`src/rtl/iter_multdiv.sv`:
```
// iter_multdiv: iterative multiply/divide unit for the X stage.
//   Multiply is radix-2 shift-add, one multiplier bit per cycle. Divide is restoring
//   division, one quotient bit per cycle, returning the quotient only. Operands are
//   latched as magnitudes, and the sign is re-applied on the final iteration.
// Ports:
//   clock, reset        - clock; synchronous active-low reset
//   operand_a/_b        - multiplicand/dividend, multiplier/divisor (sampled on start)
//   ctrl_mult, ctrl_div - one-cycle start pulses (exactly one must be high)
//   sign_mode           - 1: two's complement, 0: unsigned (sampled on start)
//   cancel              - abort the operation in flight
//   result, exception   - last completed result and its overflow/div-by-zero flag
//   ready               - one-cycle completion pulse (state DONE)
//   busy                - high while iterating (state RUN)
module iter_multdiv #(
  parameter int unsigned WIDTH = 32,
  parameter int unsigned CNT_W = $clog2(WIDTH + 1)
) (
  input  logic             clock,
  input  logic             reset,
  input  logic [WIDTH-1:0] operand_a,
  input  logic [WIDTH-1:0] operand_b,
  input  logic             ctrl_mult,
  input  logic             ctrl_div,
  input  logic             sign_mode,
  input  logic             cancel,
  output logic [WIDTH-1:0] result,
  output logic             exception,
  output logic             ready,
  output logic             busy
);

  localparam int unsigned W2 = 2 * WIDTH;

  localparam logic [1:0] S_IDLE = 2'd0;
  localparam logic [1:0] S_RUN  = 2'd1;
  localparam logic [1:0] S_DONE = 2'd2;

  logic [1:0]       state_q, state_d;
  logic             is_div_q, is_div_d;
  logic             sgn_q, sgn_d;
  logic             neg_q, neg_d;
  logic [WIDTH-1:0] opnd_q, opnd_d;     // multiplicand or divisor magnitude
  logic [W2-1:0]    acc_q, acc_d;       // {hi, lo}: product, or {remainder, quotient}
  logic [CNT_W-1:0] cnt_q, cnt_d;
  logic [WIDTH-1:0] result_q, result_d;
  logic             exc_q, exc_d;
  logic             ready_q, busy_q;

  // Start acceptance and operand magnitudes
  logic             start_ok;
  logic             a_neg, b_neg;
  logic [WIDTH-1:0] a_mag, b_mag;

  assign start_ok = (state_q != S_RUN) && (ctrl_mult ^ ctrl_div) && !cancel;
  assign a_neg    = sign_mode & operand_a[WIDTH-1];
  assign b_neg    = sign_mode & operand_b[WIDTH-1];
  assign a_mag    = a_neg ? -operand_a : operand_a;
  assign b_mag    = b_neg ? -operand_b : operand_b;

  // One iteration of either algorithm
  logic [WIDTH:0]   mul_sum, div_trial;
  logic             div_ge;
  logic [WIDTH-1:0] div_rem;
  logic [W2-1:0]    acc_step;

  assign mul_sum   = {1'b0, acc_q[W2-1:WIDTH]} + (acc_q[0] ? {1'b0, opnd_q} : '0);
  assign div_trial = {acc_q[W2-1:WIDTH], acc_q[WIDTH-1]};
  assign div_ge    = div_trial >= {1'b0, opnd_q};
  // Remainder stays below the divisor, so the top trial bit is always dropped safely
  assign div_rem   = div_ge ? WIDTH'(div_trial - {1'b0, opnd_q}) : div_trial[WIDTH-1:0];
  assign acc_step  = is_div_q ? {div_rem, acc_q[WIDTH-2:0], div_ge}
                              : {mul_sum, acc_q[WIDTH-1:1]};

  // Sign fix-up and overflow detection on the final iteration
  logic [W2-1:0]    prod_s;
  logic [WIDTH-1:0] quo_s;
  logic             mul_ovf, div_ovf;

  assign prod_s  = neg_q ? -acc_step : acc_step;
  assign quo_s   = neg_q ? -acc_step[WIDTH-1:0] : acc_step[WIDTH-1:0];
  // Signed product fits only if bits [W2-1:WIDTH-1] are a pure sign extension
  assign mul_ovf = sgn_q ? (prod_s[W2-1:WIDTH-1] != {(WIDTH+1){prod_s[WIDTH-1]}})
                         : (|acc_step[W2-1:WIDTH]);
  // Only most-negative / -1 yields a positive quotient magnitude of 2^(WIDTH-1)
  assign div_ovf = sgn_q & ~neg_q & acc_step[WIDTH-1];

  // Next-state and datapath update
  always_comb begin
    state_d  = state_q;
    is_div_d = is_div_q;
    sgn_d    = sgn_q;
    neg_d    = neg_q;
    opnd_d   = opnd_q;
    acc_d    = acc_q;
    cnt_d    = cnt_q;
    result_d = result_q;
    exc_d    = exc_q;
    case (state_q)
      S_RUN: begin
        if (cancel) begin
          state_d = S_IDLE;
        end else if (is_div_q && (opnd_q == '0)) begin
          state_d  = S_DONE;
          result_d = '0;
          exc_d    = 1'b1;
        end else begin
          acc_d = acc_step;
          cnt_d = cnt_q + CNT_W'(1);
          if (cnt_q == CNT_W'(WIDTH - 1)) begin
            state_d  = S_DONE;
            result_d = is_div_q ? quo_s : prod_s[WIDTH-1:0];
            exc_d    = is_div_q ? div_ovf : mul_ovf;
          end
        end
      end
      default: begin
        state_d = S_IDLE;
        if (start_ok) begin
          state_d  = S_RUN;
          is_div_d = ctrl_div;
          sgn_d    = sign_mode;
          neg_d    = a_neg ^ b_neg;
          opnd_d   = ctrl_div ? b_mag : a_mag;
          acc_d    = {{WIDTH{1'b0}}, (ctrl_div ? a_mag : b_mag)};
          cnt_d    = '0;
        end
      end
    endcase
  end

  // Registers; busy/ready are flopped decodes of the next state
  always_ff @(posedge clock) begin
    if (!reset) begin
      state_q  <= S_IDLE;
      is_div_q <= 1'b0;
      sgn_q    <= 1'b0;
      neg_q    <= 1'b0;
      opnd_q   <= '0;
      acc_q    <= '0;
      cnt_q    <= '0;
      result_q <= '0;
      exc_q    <= 1'b0;
      ready_q  <= 1'b0;
      busy_q   <= 1'b0;
    end else begin
      state_q  <= state_d;
      is_div_q <= is_div_d;
      sgn_q    <= sgn_d;
      neg_q    <= neg_d;
      opnd_q   <= opnd_d;
      acc_q    <= acc_d;
      cnt_q    <= cnt_d;
      result_q <= result_d;
      exc_q    <= exc_d;
      ready_q  <= (state_d == S_DONE);
      busy_q   <= (state_d == S_RUN);
    end
  end

  assign result    = result_q;
  assign exception = exc_q;
  assign ready     = ready_q;
  assign busy      = busy_q;

endmodule

```
`config.mk`:
```
export PLATFORM = asap7
export DESIGN_NAME = iter_multdiv
export DESIGN_NICKNAME = d
export VERILOG_FILES = /design/src/rtl/iter_multdiv.sv
export SDC_FILE = /design/constraint.sdc
export NUM_CORES = 1
export LEC_CHECK = 0
export ABC_AREA = 0
export BUFFER_PORTS_ARGS = -buffer_cell BUFx2_ASAP7_75t_R
export CAP_MARGIN = 20
export CORE_MARGIN = 1.5
export CORE_UTILIZATION = 60
export CORNER = WC
export DETAILED_ROUTE_END_ITERATION = 10
export PLACE_DENSITY_LB_ADDON = 0.25
export SLEW_MARGIN = 20
export SYNTH_ARGS = -nofsm -noshare
export SYNTH_HDL_FRONTEND = slang
export SYNTH_SLANG_ARGS = --single-unit
```
`constraint.sdc`:
```
# times in ps, capacitances in fF
create_clock -name clock -period 2890 [get_ports clock]
set_input_delay 578 -clock clock [delete_from_list [all_inputs] [get_ports clock]]
set_output_delay 578 -clock clock [all_outputs]
set_load 2 [all_outputs]
```
==> flow_summary.json, run 1 <==
{
  "clk_pin_slew_ps": 27,
  "synth_area_leader_cell": "DFFHQNx1",
  "grt_pass1_wl_um": 10620,
  "dp_hpwl_um": 5608,
  "num_antenna_cells": 0,
  "hold_class": "reg -> reg",
  "ant_nets": 0,
  "synth_warnings": 1,
  "layout_setup_ws_ps": 1406,
  "wl_um": 7175,
  "ys_top_cells_by_area": "DFFHQNx1 (15%), XNOR2x2 (11%), AND2x2 (8.5%)",
  "synth_ff_type": "DFFHQNx1",
  "ys_types": 46,
  "synth-seq-cells": 140,
  "syn_inst": 2311,
  "synth.most_common_cell": "AND2x2",
  "grt_start_max_net_pins": 81,
  "yosysSeqAreaShare_pct": 15.40,
  "tightest_slew_ps": 256.9,
  "syn_area_um2": 265.1,
  "cts_hold_buf": 0,
  "synth_common_cells": "AND2x2 (257), BUFx2 (195), XNOR2x2 (189)",
  "yosys.area.top_type_share_pct": 15.40,
  "area_growth_pct": 2.558,
  "drc": 0,
  "stdcell_area_um2": 271.9,
  "ctsLongestPathBuffers": 2,
  "post_drt_wl_per_cell_um": 2.954,
  "dieArea_um2": 576.9,
  "rsz0062_at_grt": "false",
  "fmax_mhz": 674.0,
  "crit_fanout": 6,
  "required_ps": 2985,
  "p_leak_nw": 3752,
  "final_util_pct": 62.25,
  "startpoint_type": "input pin",
  "initial_utilization_pct": 60.70,
  "finalSetupViolations": 0,
  "htree_levels": 4,
  "via_per_inst": 8.967,
  "cts-resized-gates": 0,
  "status": "completed",
  "synth_async_sr_flop_share_pct": 0,
  "finalHoldViolations": 0,
  "grt_pass1_vias": 18850,
  "grt_overflow": 0,
  "finalMaxSlewViolations": 0,
  "worst_ep_arrival_time_ps": 1579,
  "dp_worst_setup_slack_ps": 1285,
  "fin_total_pwr_mw": 0.1859,
  "cp-end-kind": "flip-flop",
  "clkLatencyLatePin_ps": 133,
  "min_period_over_period_pct": 51.34,
  "rows": 77,
  "max_slew_margin_pct": 19.72,
  "core_um2": 436.7,
  "cts_tree": "built",
  "reg2reg_slack_ps": 1596,
  "port_buffers": 104,
  "max-cap-violations": 0,
  "dr.pass1.iters": 4,
  "die_w_um": 24.02,
  "ir_worst_vdd_v": 0.0003721,
  "fin_skew_ps": 8.595,
  "criticalPathCategory": "in -> reg",
  "powerDensity_nw_per_um2": 683.7,
  "fin_crit_ps": 1484,
  "die_h_um": 24.02,
  "place_congestion": 0.6251,
  "placed_cell_area_um2": 264.4,
  "grt_usage_pct": 14.36,
  "drt_iter0_drc": 643,
  "postCtsSetupBuffers": 0,
  "ios": 105,
  "num_vias": 21780,
  "totalNegativeSetupSlack_ps": 0,
  "syn_area_per_cell_um2": 0.1147,
  "root_buffer": "BUFx4",
  "clkSinkCount": 140,
  "cts_buffers": 17,
  "layout.nets": 2334,
  "drive_gt1_share_pct": 45.10,
  "syn_nets": 2383
}
[report_power, final]
part,internal (mW),total (mW),leakage [nW],switching (mW)
clock network,0.0317,0.0531,126,0.0213
logic,0.0374,0.0802,3260,0.0395
registers,0.0482,0.0526,367,0.00410
[cell families after synthesis]
family / count (synthesis) / share of synthesized area (%)
fa+ha+maj: 28 / 1.441
buf+inv: 351 / 8.278
flops: 140 / 15.40
simple gates: 887 / 30.61
compound gates: 661 / 29.50
xor+xnor: 244 / 14.77
[critical path: stages]
cell and delay, ps:
BUFx2 34, OR4x2 77, OR5x2 99, OR4x2 83
OR5x2 98, OR4x2 80, OR3x1 51, OR2x2 41
OR3x1 58, OR3x1 60, OR3x1 61, OR3x1 54
AND2x2 34, XNOR2x2 44, AND2x2 31, AO21x1 33
OA21x2 37, AOI211x1 21
[final timing paths]
kind                                              start                     end  depth (start not counted)
worst max-delay path                       operand_b[0]  acc_q[29]$_SDFFE_PN0P_                         18
worst min-delay path              acc_q[6]$_SDFFE_PN0P_   acc_q[6]$_SDFFE_PN0P_                          1
worst max register to register  opnd_q[12]$_SDFFE_PN0P_  exception$_SDFFE_PN0P_                         18
worst min register to register    acc_q[6]$_SDFFE_PN0P_   acc_q[6]$_SDFFE_PN0P_                          1
[cell usage in the layout (no fill, tap or decap), types with 23 or more instances in the layout]
cell,n
BUFx2,127
XNOR2x2,189
AO221x1,39
OR4x1,24
NAND2x1,107
NOR2x1,139
XOR2x2,54
INVx1,141
AND5x1,23
AO32x1,42
AND2x2,257
OA211x2,99
OR3x1,96
MAJx2,26
OA21x2,131
AO21x1,164
AND4x1,55
AO22x1,33
DFFHQNx1,137
OR2x2,52
OAI21x1,28
OAI22x1,34
AND3x1,106
[sequential cells by signal, summed over array words and instances, names as in the netlist, 2 cells and up]
register	cells
acc_q	64
cnt_q	6
opnd_q	32
result	32
state_q	2
[per-stage QoR]
stage | hold WS (ps) | instances
2_1_floorplan | 84.91 | 2311
3_3_place_gp | 91.23 | 2388
3_5_place_dp | 90.51 | 2395
4_1_cts | 89.57 | 2427
5_1_grt | 94.80 | 2429
6_report | 90.33 | 2429
[layer usage]
metal	GRT usage [%]	wire length [um]	vias up	part of all wire, %
M6	0	1	0	0.014
M5	3.625	226	2	3.1
M1	-	-	8072	-
M4	4.381	966	145	13
M7	0	0	-	0
M3	29.16	3494	1717	49
M2	32.51	2486	11850	35
[area by class of cell]
| type | count | area, um2 |
|---|---|---|
| Multi-Input combinational cell | 1820 | 202.3 |
| Fill cell | 2389 | 164.9 |
| Sequential cell | 140 | 40.91 |
| Timing Repair Buffer | 139 | 10.79 |
| Inverter | 144 | 6.357 |
| Clock buffer | 23 | 5.205 |
| Tap cell | 154 | 4.491 |
| Clock inverter | 9 | 1.793 |
No activity file was read; power rests on OpenSTA's default activity.
==> inputs of run 2 (changes only) <==
--- a/config.mk
+++ b/config.mk
@@ -9,7 +9,7 @@
 export BUFFER_PORTS_ARGS = -buffer_cell BUFx2_ASAP7_75t_R
 export CAP_MARGIN = 20
 export CORE_MARGIN = 1.5
-export CORE_UTILIZATION = 60
+export CORE_UTILIZATION = 57
 export CORNER = WC
 export DETAILED_ROUTE_END_ITERATION = 10
 export PLACE_DENSITY_LB_ADDON = 0.25
==> constraint.sdc (replaced) <==
# times in ps, capacitances in fF
create_clock -name clock -period 1325 [get_ports clock]
set_input_delay 265 -clock clock [delete_from_list [all_inputs] [get_ports clock]]
set_output_delay 265 -clock clock [all_outputs]
set_load 2 [all_outputs]
==> flow_summary.json, run 2 (same netlist as run 1, synthesis figures left out) <==
{
  "die_h_um": 24.57,
  "cts_buffers": 17,
  "stdcell_area_um2": 276.4,
  "drc": 0,
  "num_antenna_cells": 0,
  "seqPwrFrac_pct": 26.7,
  "crit_buf_inv": 2,
  "fmax_mhz": 804.6,
  "clk_pin_slew_ps": 22,
  "initial_utilization_pct": 57.68,
  "cts-resized-gates": 0,
  "placedCellCount": 2438,
  "startpoint_type": "flip-flop",
  "status": "completed",
  "root_buffer": "BUFx8",
  "layout.nets": 2372,
  "layout_setup_ws_ps": 82.13,
  "final_cell_count_no_fill": 2471,
  "max_stage_delay_ps": 131,
  "place_congestion": 0.6287,
  "ir_worst_vdd_v": 0.002376,
  "cts_tree": "built",
  "htree_levels": 4,
  "area_growth_pct": 4.263,
  "final_cell_mix": "AND2x2 (257), XNOR2x2 (189), BUFx2 (166)",
  "core_um2": 459.6,
  "dr.pass1.iters": 4,
  "regArea_um2": 40.91,
  "dp_worst_setup_slack_ps": 44.38,
  "power.internal_mw": 0.2613,
  "fin_total_pwr_mw": 0.4177,
  "clkLatencyLatePin_ps": 123,
  "max_slew_margin_pct": 18.05,
  "finalSetupViolations": 0,
  "totalNegativeSetupSlack_ps": 0,
  "ctsLongestPathBuffers": 2,
  "post_drt_wl_per_cell_um": 2.978,
  "postCtsSetupBuffers": 0,
  "required_ps": 1433,
  "final_util_pct": 60.14,
  "fin_skew_ps": 15.86,
  "grt_overflow": 0,
  "fin_crit_ps": 1243,
  "wl_um": 7359,
  "worst_ep_arrival_time_ps": 1350,
  "powerDensity_nw_per_um2": 1511,
  "path_cells": "INVx1 > AO22x1 > AO32x1 > AO221x1 > NAND2x1 > OA21x2 > OAI21x1 > BUFx3 > AO221x1 > AND2x2 > AND3x1 > AND3x1 > AO21x1 > XNOR2x2 > OR4x1 > OA31x2 > OR4x1 > AO21x1",
  "grt_start_max_net_pins": 71,
  "ant_nets": 0,
  "reg2reg_slack_ps": 82,
  "max-cap-violations": 0,
  "worst_path_max_delay_cell": "DFFHQNx1",
  "largest_reg_flops": 64,
  "pwr-share-clk_pct": 31.3,
  "tightest_slew_ps": 262.2,
  "ios": 105,
  "multiInputGateArea_um2": 202.3,
  "min_period_over_period_pct": 93.80,
  "p_comb_share_pct": 41.9,
  "port_buffers": 104,
  "via_per_inst": 9.091,
  "grt_pass1_vias": 19190,
  "criticalPathCategory": "reg -> reg",
  "dp_hpwl_um": 5718,
  "dieArea_um2": 603.4,
  "clkSinkCount": 140,
  "finalMaxSlewViolations": 0,
  "crit_fanout": 19,
  "regMostFlops": "acc_q",
  "rows": 79,
  "num_vias": 22460,
  "placed_cell_area_um2": 267.3,
  "finalHoldViolations": 0,
  "switching_power_mw": 0.1526,
  "cp_top_family": "compound AO/OA/AOI/OAI gates",
  "whs_ps": 90.26,
  "grt_pass1_wl_um": 10840,
  "hold_class": "reg -> reg",
  "rsz0062_at_grt": "false",
  "cts_hold_buf": 0,
  "die_w_um": 24.57,
  "final_common_cell": "AND2x2",
  "drive_gt1_share_pct": 46.04,
  "switching_share_pct": 36.53,
  "grt_usage_pct": 13.92,
  "n_fill_cell": 2458,
  "drt_iter0_drc": 620,
  "cp-end-kind": "flip-flop",
  "p_leak_nw": 3824
}
==> run 2: cell count changes in the layout (fill, tap and decap cells not counted), moves of 3 or more <==
| cell | delta |
|---|---|
| BUFx10 | -20 |
| BUFx16f | +17 |
| BUFx2 | +39 |
| BUFx24 | -3 |
| BUFx3 | +4 |
| BUFx4f | -6 |
| CKINVDCx8 | +5 |
==> run 2: area by class of cell <==
class | count | share of cell area [%]
multi-input combinational | 1820 | 73.20
clock inverter | 15 | 1.234
sequential | 140 | 14.80
tap | 158 | 1.667
timing repair buffer | 177 | 4.869
clock buffer | 17 | 1.920
inverter | 144 | 2.305
==> run 2: per-layer routing <==
metal | routed length (um) | track usage, % | part of all wire (%) | vias up
M1 | - | - | - | 8149
M2 | 2516 | 31.65 | 34 | 12230
M3 | 3632 | 28.61 | 49 | 1891
M4 | 1007 | 4.446 | 14 | 197
M5 | 203 | 2.788 | 2.8 | 0
M6 | 0 | 0 | 0 | 0
M7 | 0 | 0 | 0 | -
==> run 2: worst paths after layout <==
kind                             to  cells past startpoint                    from
max          exception$_SDFFE_PN0P_                     18  acc_q[42]$_SDFFE_PN0P_
min           acc_q[6]$_SDFFE_PN0P_                      1   acc_q[6]$_SDFFE_PN0P_
max reg2reg  exception$_SDFFE_PN0P_                     18  acc_q[42]$_SDFFE_PN0P_
min reg2reg   acc_q[6]$_SDFFE_PN0P_                      1   acc_q[6]$_SDFFE_PN0P_
==> run 2: power groups by stage <==
stage / combinational [mW] / sequential (mW) / clock (mW)
after floorplan: 0.152 / 0.112 / 0
after global placement: 0.170 / 0.115 / 0
after detailed placement: 0.171 / 0.115 / 0
after CTS: 0.172 / 0.112 / 0.130
after global routing: 0.180 / 0.112 / 0.134
final: 0.175 / 0.112 / 0.131
==> inputs of run 3 (changes only) <==
--- a/config.mk
+++ b/config.mk
@@ -12,6 +12,7 @@
 export CORE_UTILIZATION = 57
 export CORNER = WC
 export DETAILED_ROUTE_END_ITERATION = 10
+export MAX_ROUTING_LAYER = M5
 export PLACE_DENSITY_LB_ADDON = 0.25
 export SLEW_MARGIN = 20
 export SYNTH_ARGS = -nofsm -noshare
==> flow_summary.json, run 3 (same netlist as run 1, synthesis figures left out) <==
{
  "finalSetupViolations": 0,
  "layout_setup_ws_ps": 90.01,
  "status": "completed",
  "p_comb_share_pct": 41.2,
  "switching_power_mw": 0.1544,
  "seqPwrFrac_pct": 26.1,
  "num_antenna_cells": 0,
  "core_um2": 459.6,
  "placedCellCount": 2438,
  "ir_worst_vdd_v": 0.001699,
  "dp_worst_setup_slack_ps": 44.22,
  "stdcell_area_um2": 277.3,
  "largest_reg_flops": 64,
  "dieArea_um2": 603.4,
  "switching_share_pct": 36.17,
  "powerDensity_nw_per_um2": 1539,
  "reg2reg_slack_ps": 90,
  "worstHoldPathCells": 1,
  "grt_usage_pct": 18.09,
  "regArea_um2": 40.91,
  "grt_overflow": 0,
  "cp-end-kind": "flip-flop",
  "cts-resized-gates": 0,
  "die_h_um": 24.57,
  "pwr-share-clk_pct": 32.6,
  "root_buffer": "BUFx8",
  "use_m2_pct": 31.77,
  "ios": 105,
  "grt_use_m3_pct": 28.19,
  "via_per_inst": 9.052,
  "postCtsSetupBuffers": 0,
  "r2r-start": "acc_q[44]$_SDFFE_PN0P_",
  "post_drt_wl_per_cell_um": 2.963,
  "drive_gt1_share_pct": 46.07,
  "grt-busiest-layer": "M2",
  "hold_class": "reg -> reg",
  "num_vias": 22380,
  "tightest_slew_ps": 263.1,
  "worst_ep_arrival_time_ps": 1342,
  "max-cap-violations": 0,
  "final_cell_count_no_fill": 2472,
  "layout.nets": 2373,
  "whs_endpoint": "acc_q[29]$_SDFFE_PN0P_",
  "clk_pin_slew_ps": 22,
  "grt_use_m4_pct": 4.358,
  "die_w_um": 24.57,
  "criticalPathCategory": "reg -> reg",
  "multiInputGateArea_um2": 202.3,
  "port_buffers": 104,
  "final_common_cell": "AND2x2",
  "htree_levels": 4,
  "crit_fanout": 18,
  "grt_pass1_wl_um": 10790,
  "n_fill_cell": 2441,
  "dr.pass1.iters": 4,
  "startpoint_type": "flip-flop",
  "totalNegativeSetupSlack_ps": 0,
  "initial_utilization_pct": 57.68,
  "drt_iter0_drc": 597,
  "max_slew_margin_pct": 17.77,
  "placed_cell_area_um2": 267.3,
  "min_period_over_period_pct": 93.21,
  "grt_pass1_vias": 19050,
  "r2r_cells": 20,
  "final_util_pct": 60.34,
  "power.internal_mw": 0.2686,
  "rows": 79,
  "rsz0062_at_grt": "false",
  "whs_ps": 90.66,
  "grt_start_max_net_pins": 71,
  "clkSinkCount": 140,
  "cts_hold_buf": 0,
  "dp_hpwl_um": 5721,
  "cp-startpoint": "acc_q[44]$_SDFFE_PN0P_",
  "drc": 0,
  "area_growth_pct": 4.615,
  "place_congestion": 0.7053,
  "fin_total_pwr_mw": 0.4269,
  "fmax_mhz": 809.7,
  "fin_crit_ps": 1235,
  "fin_skew_ps": 11.86,
  "cts_tree": "built",
  "hp-start": "acc_q[29]$_SDFFE_PN0P_",
  "required_ps": 1432,
  "ctsLongestPathBuffers": 2,
  "finalHoldViolations": 0,
  "finalMaxSlewViolations": 0,
  "r2r-end": "exception$_SDFFE_PN0P_",
  "clkLatencyLatePin_ps": 121,
  "regMostFlops": "acc_q",
  "ant_nets": 0,
  "final_cell_mix": "AND2x2 (257), XNOR2x2 (189), BUFx2 (166)",
  "cts_buffers": 17,
  "wl_um": 7325,
  "p_leak_nw": 3835
}
==> run 3: cell types whose count changed in the layout (fill, tap and decap cells not counted), sizes merged <==
cell	change
CKINVDC	+2
INV	-3
BUF	+2
==> run 3: cell type report <==
type,count,area share (%)
Inverter,144,2.298
Clock inverter,14,1.441
Sequential cell,140,14.75
Timing Repair Buffer,178,4.821
Clock buffer,18,2.072
Tap cell,158,1.661
Multi-Input combinational cell,1820,72.95
==> run 3: how the worst max path moves through the flow <==
stage | end | slack, ps | cells past startpoint
2_1_floorplan | exception$_SDFFE_PN0P_ | 5 | 25
3_3_place_gp | acc_q[29]$_SDFFE_PN0P_ | 46 | 18
3_5_place_dp | acc_q[29]$_SDFFE_PN0P_ | 44 | 18
4_1_cts | exception$_SDFFE_PN0P_ | 97 | 18
5_1_grt | exception$_SDFFE_PN0P_ | 59 | 20
6_report | exception$_SDFFE_PN0P_ | 90 | 20
==> run 3: worst max-delay path, stage by stage, from the launching register on <==
cell and delay (ps):
DFFHQNx1 138, XNOR2x2 74, AND4x1 67, AND3x1 58, AND4x1 52, AOI211x1 23
OA21x2 44, OAI21x1 24, BUFx4f 48, BUFx4f 43, BUFx3 61, AO221x1 82
AND2x2 48, AND3x1 81, AND3x1 79, AO21x1 41, XNOR2x2 58, OR4x1 57
OA31x2 44, OR4x1 58, AO21x1 34
==> run 3: layer usage <==
metal  routed length (um)  vias up
M1                      -     8151
M2                   2568    12160
M3                   3534     1815
M4                    969      247
M5                    252        0
M6                      0        0
M7                      0        -
==> run 3: power groups by stage <==
stage | registers [mW] | logic [mW] | clock network, mW
after floorplan | 0.112 | 0.152 | 0
after global placement | 0.115 | 0.170 | 0
after detailed placement | 0.115 | 0.171 | 0
after CTS | 0.112 | 0.172 | 0.139
after global routing | 0.112 | 0.180 | 0.143
final | 0.112 | 0.176 | 0.139
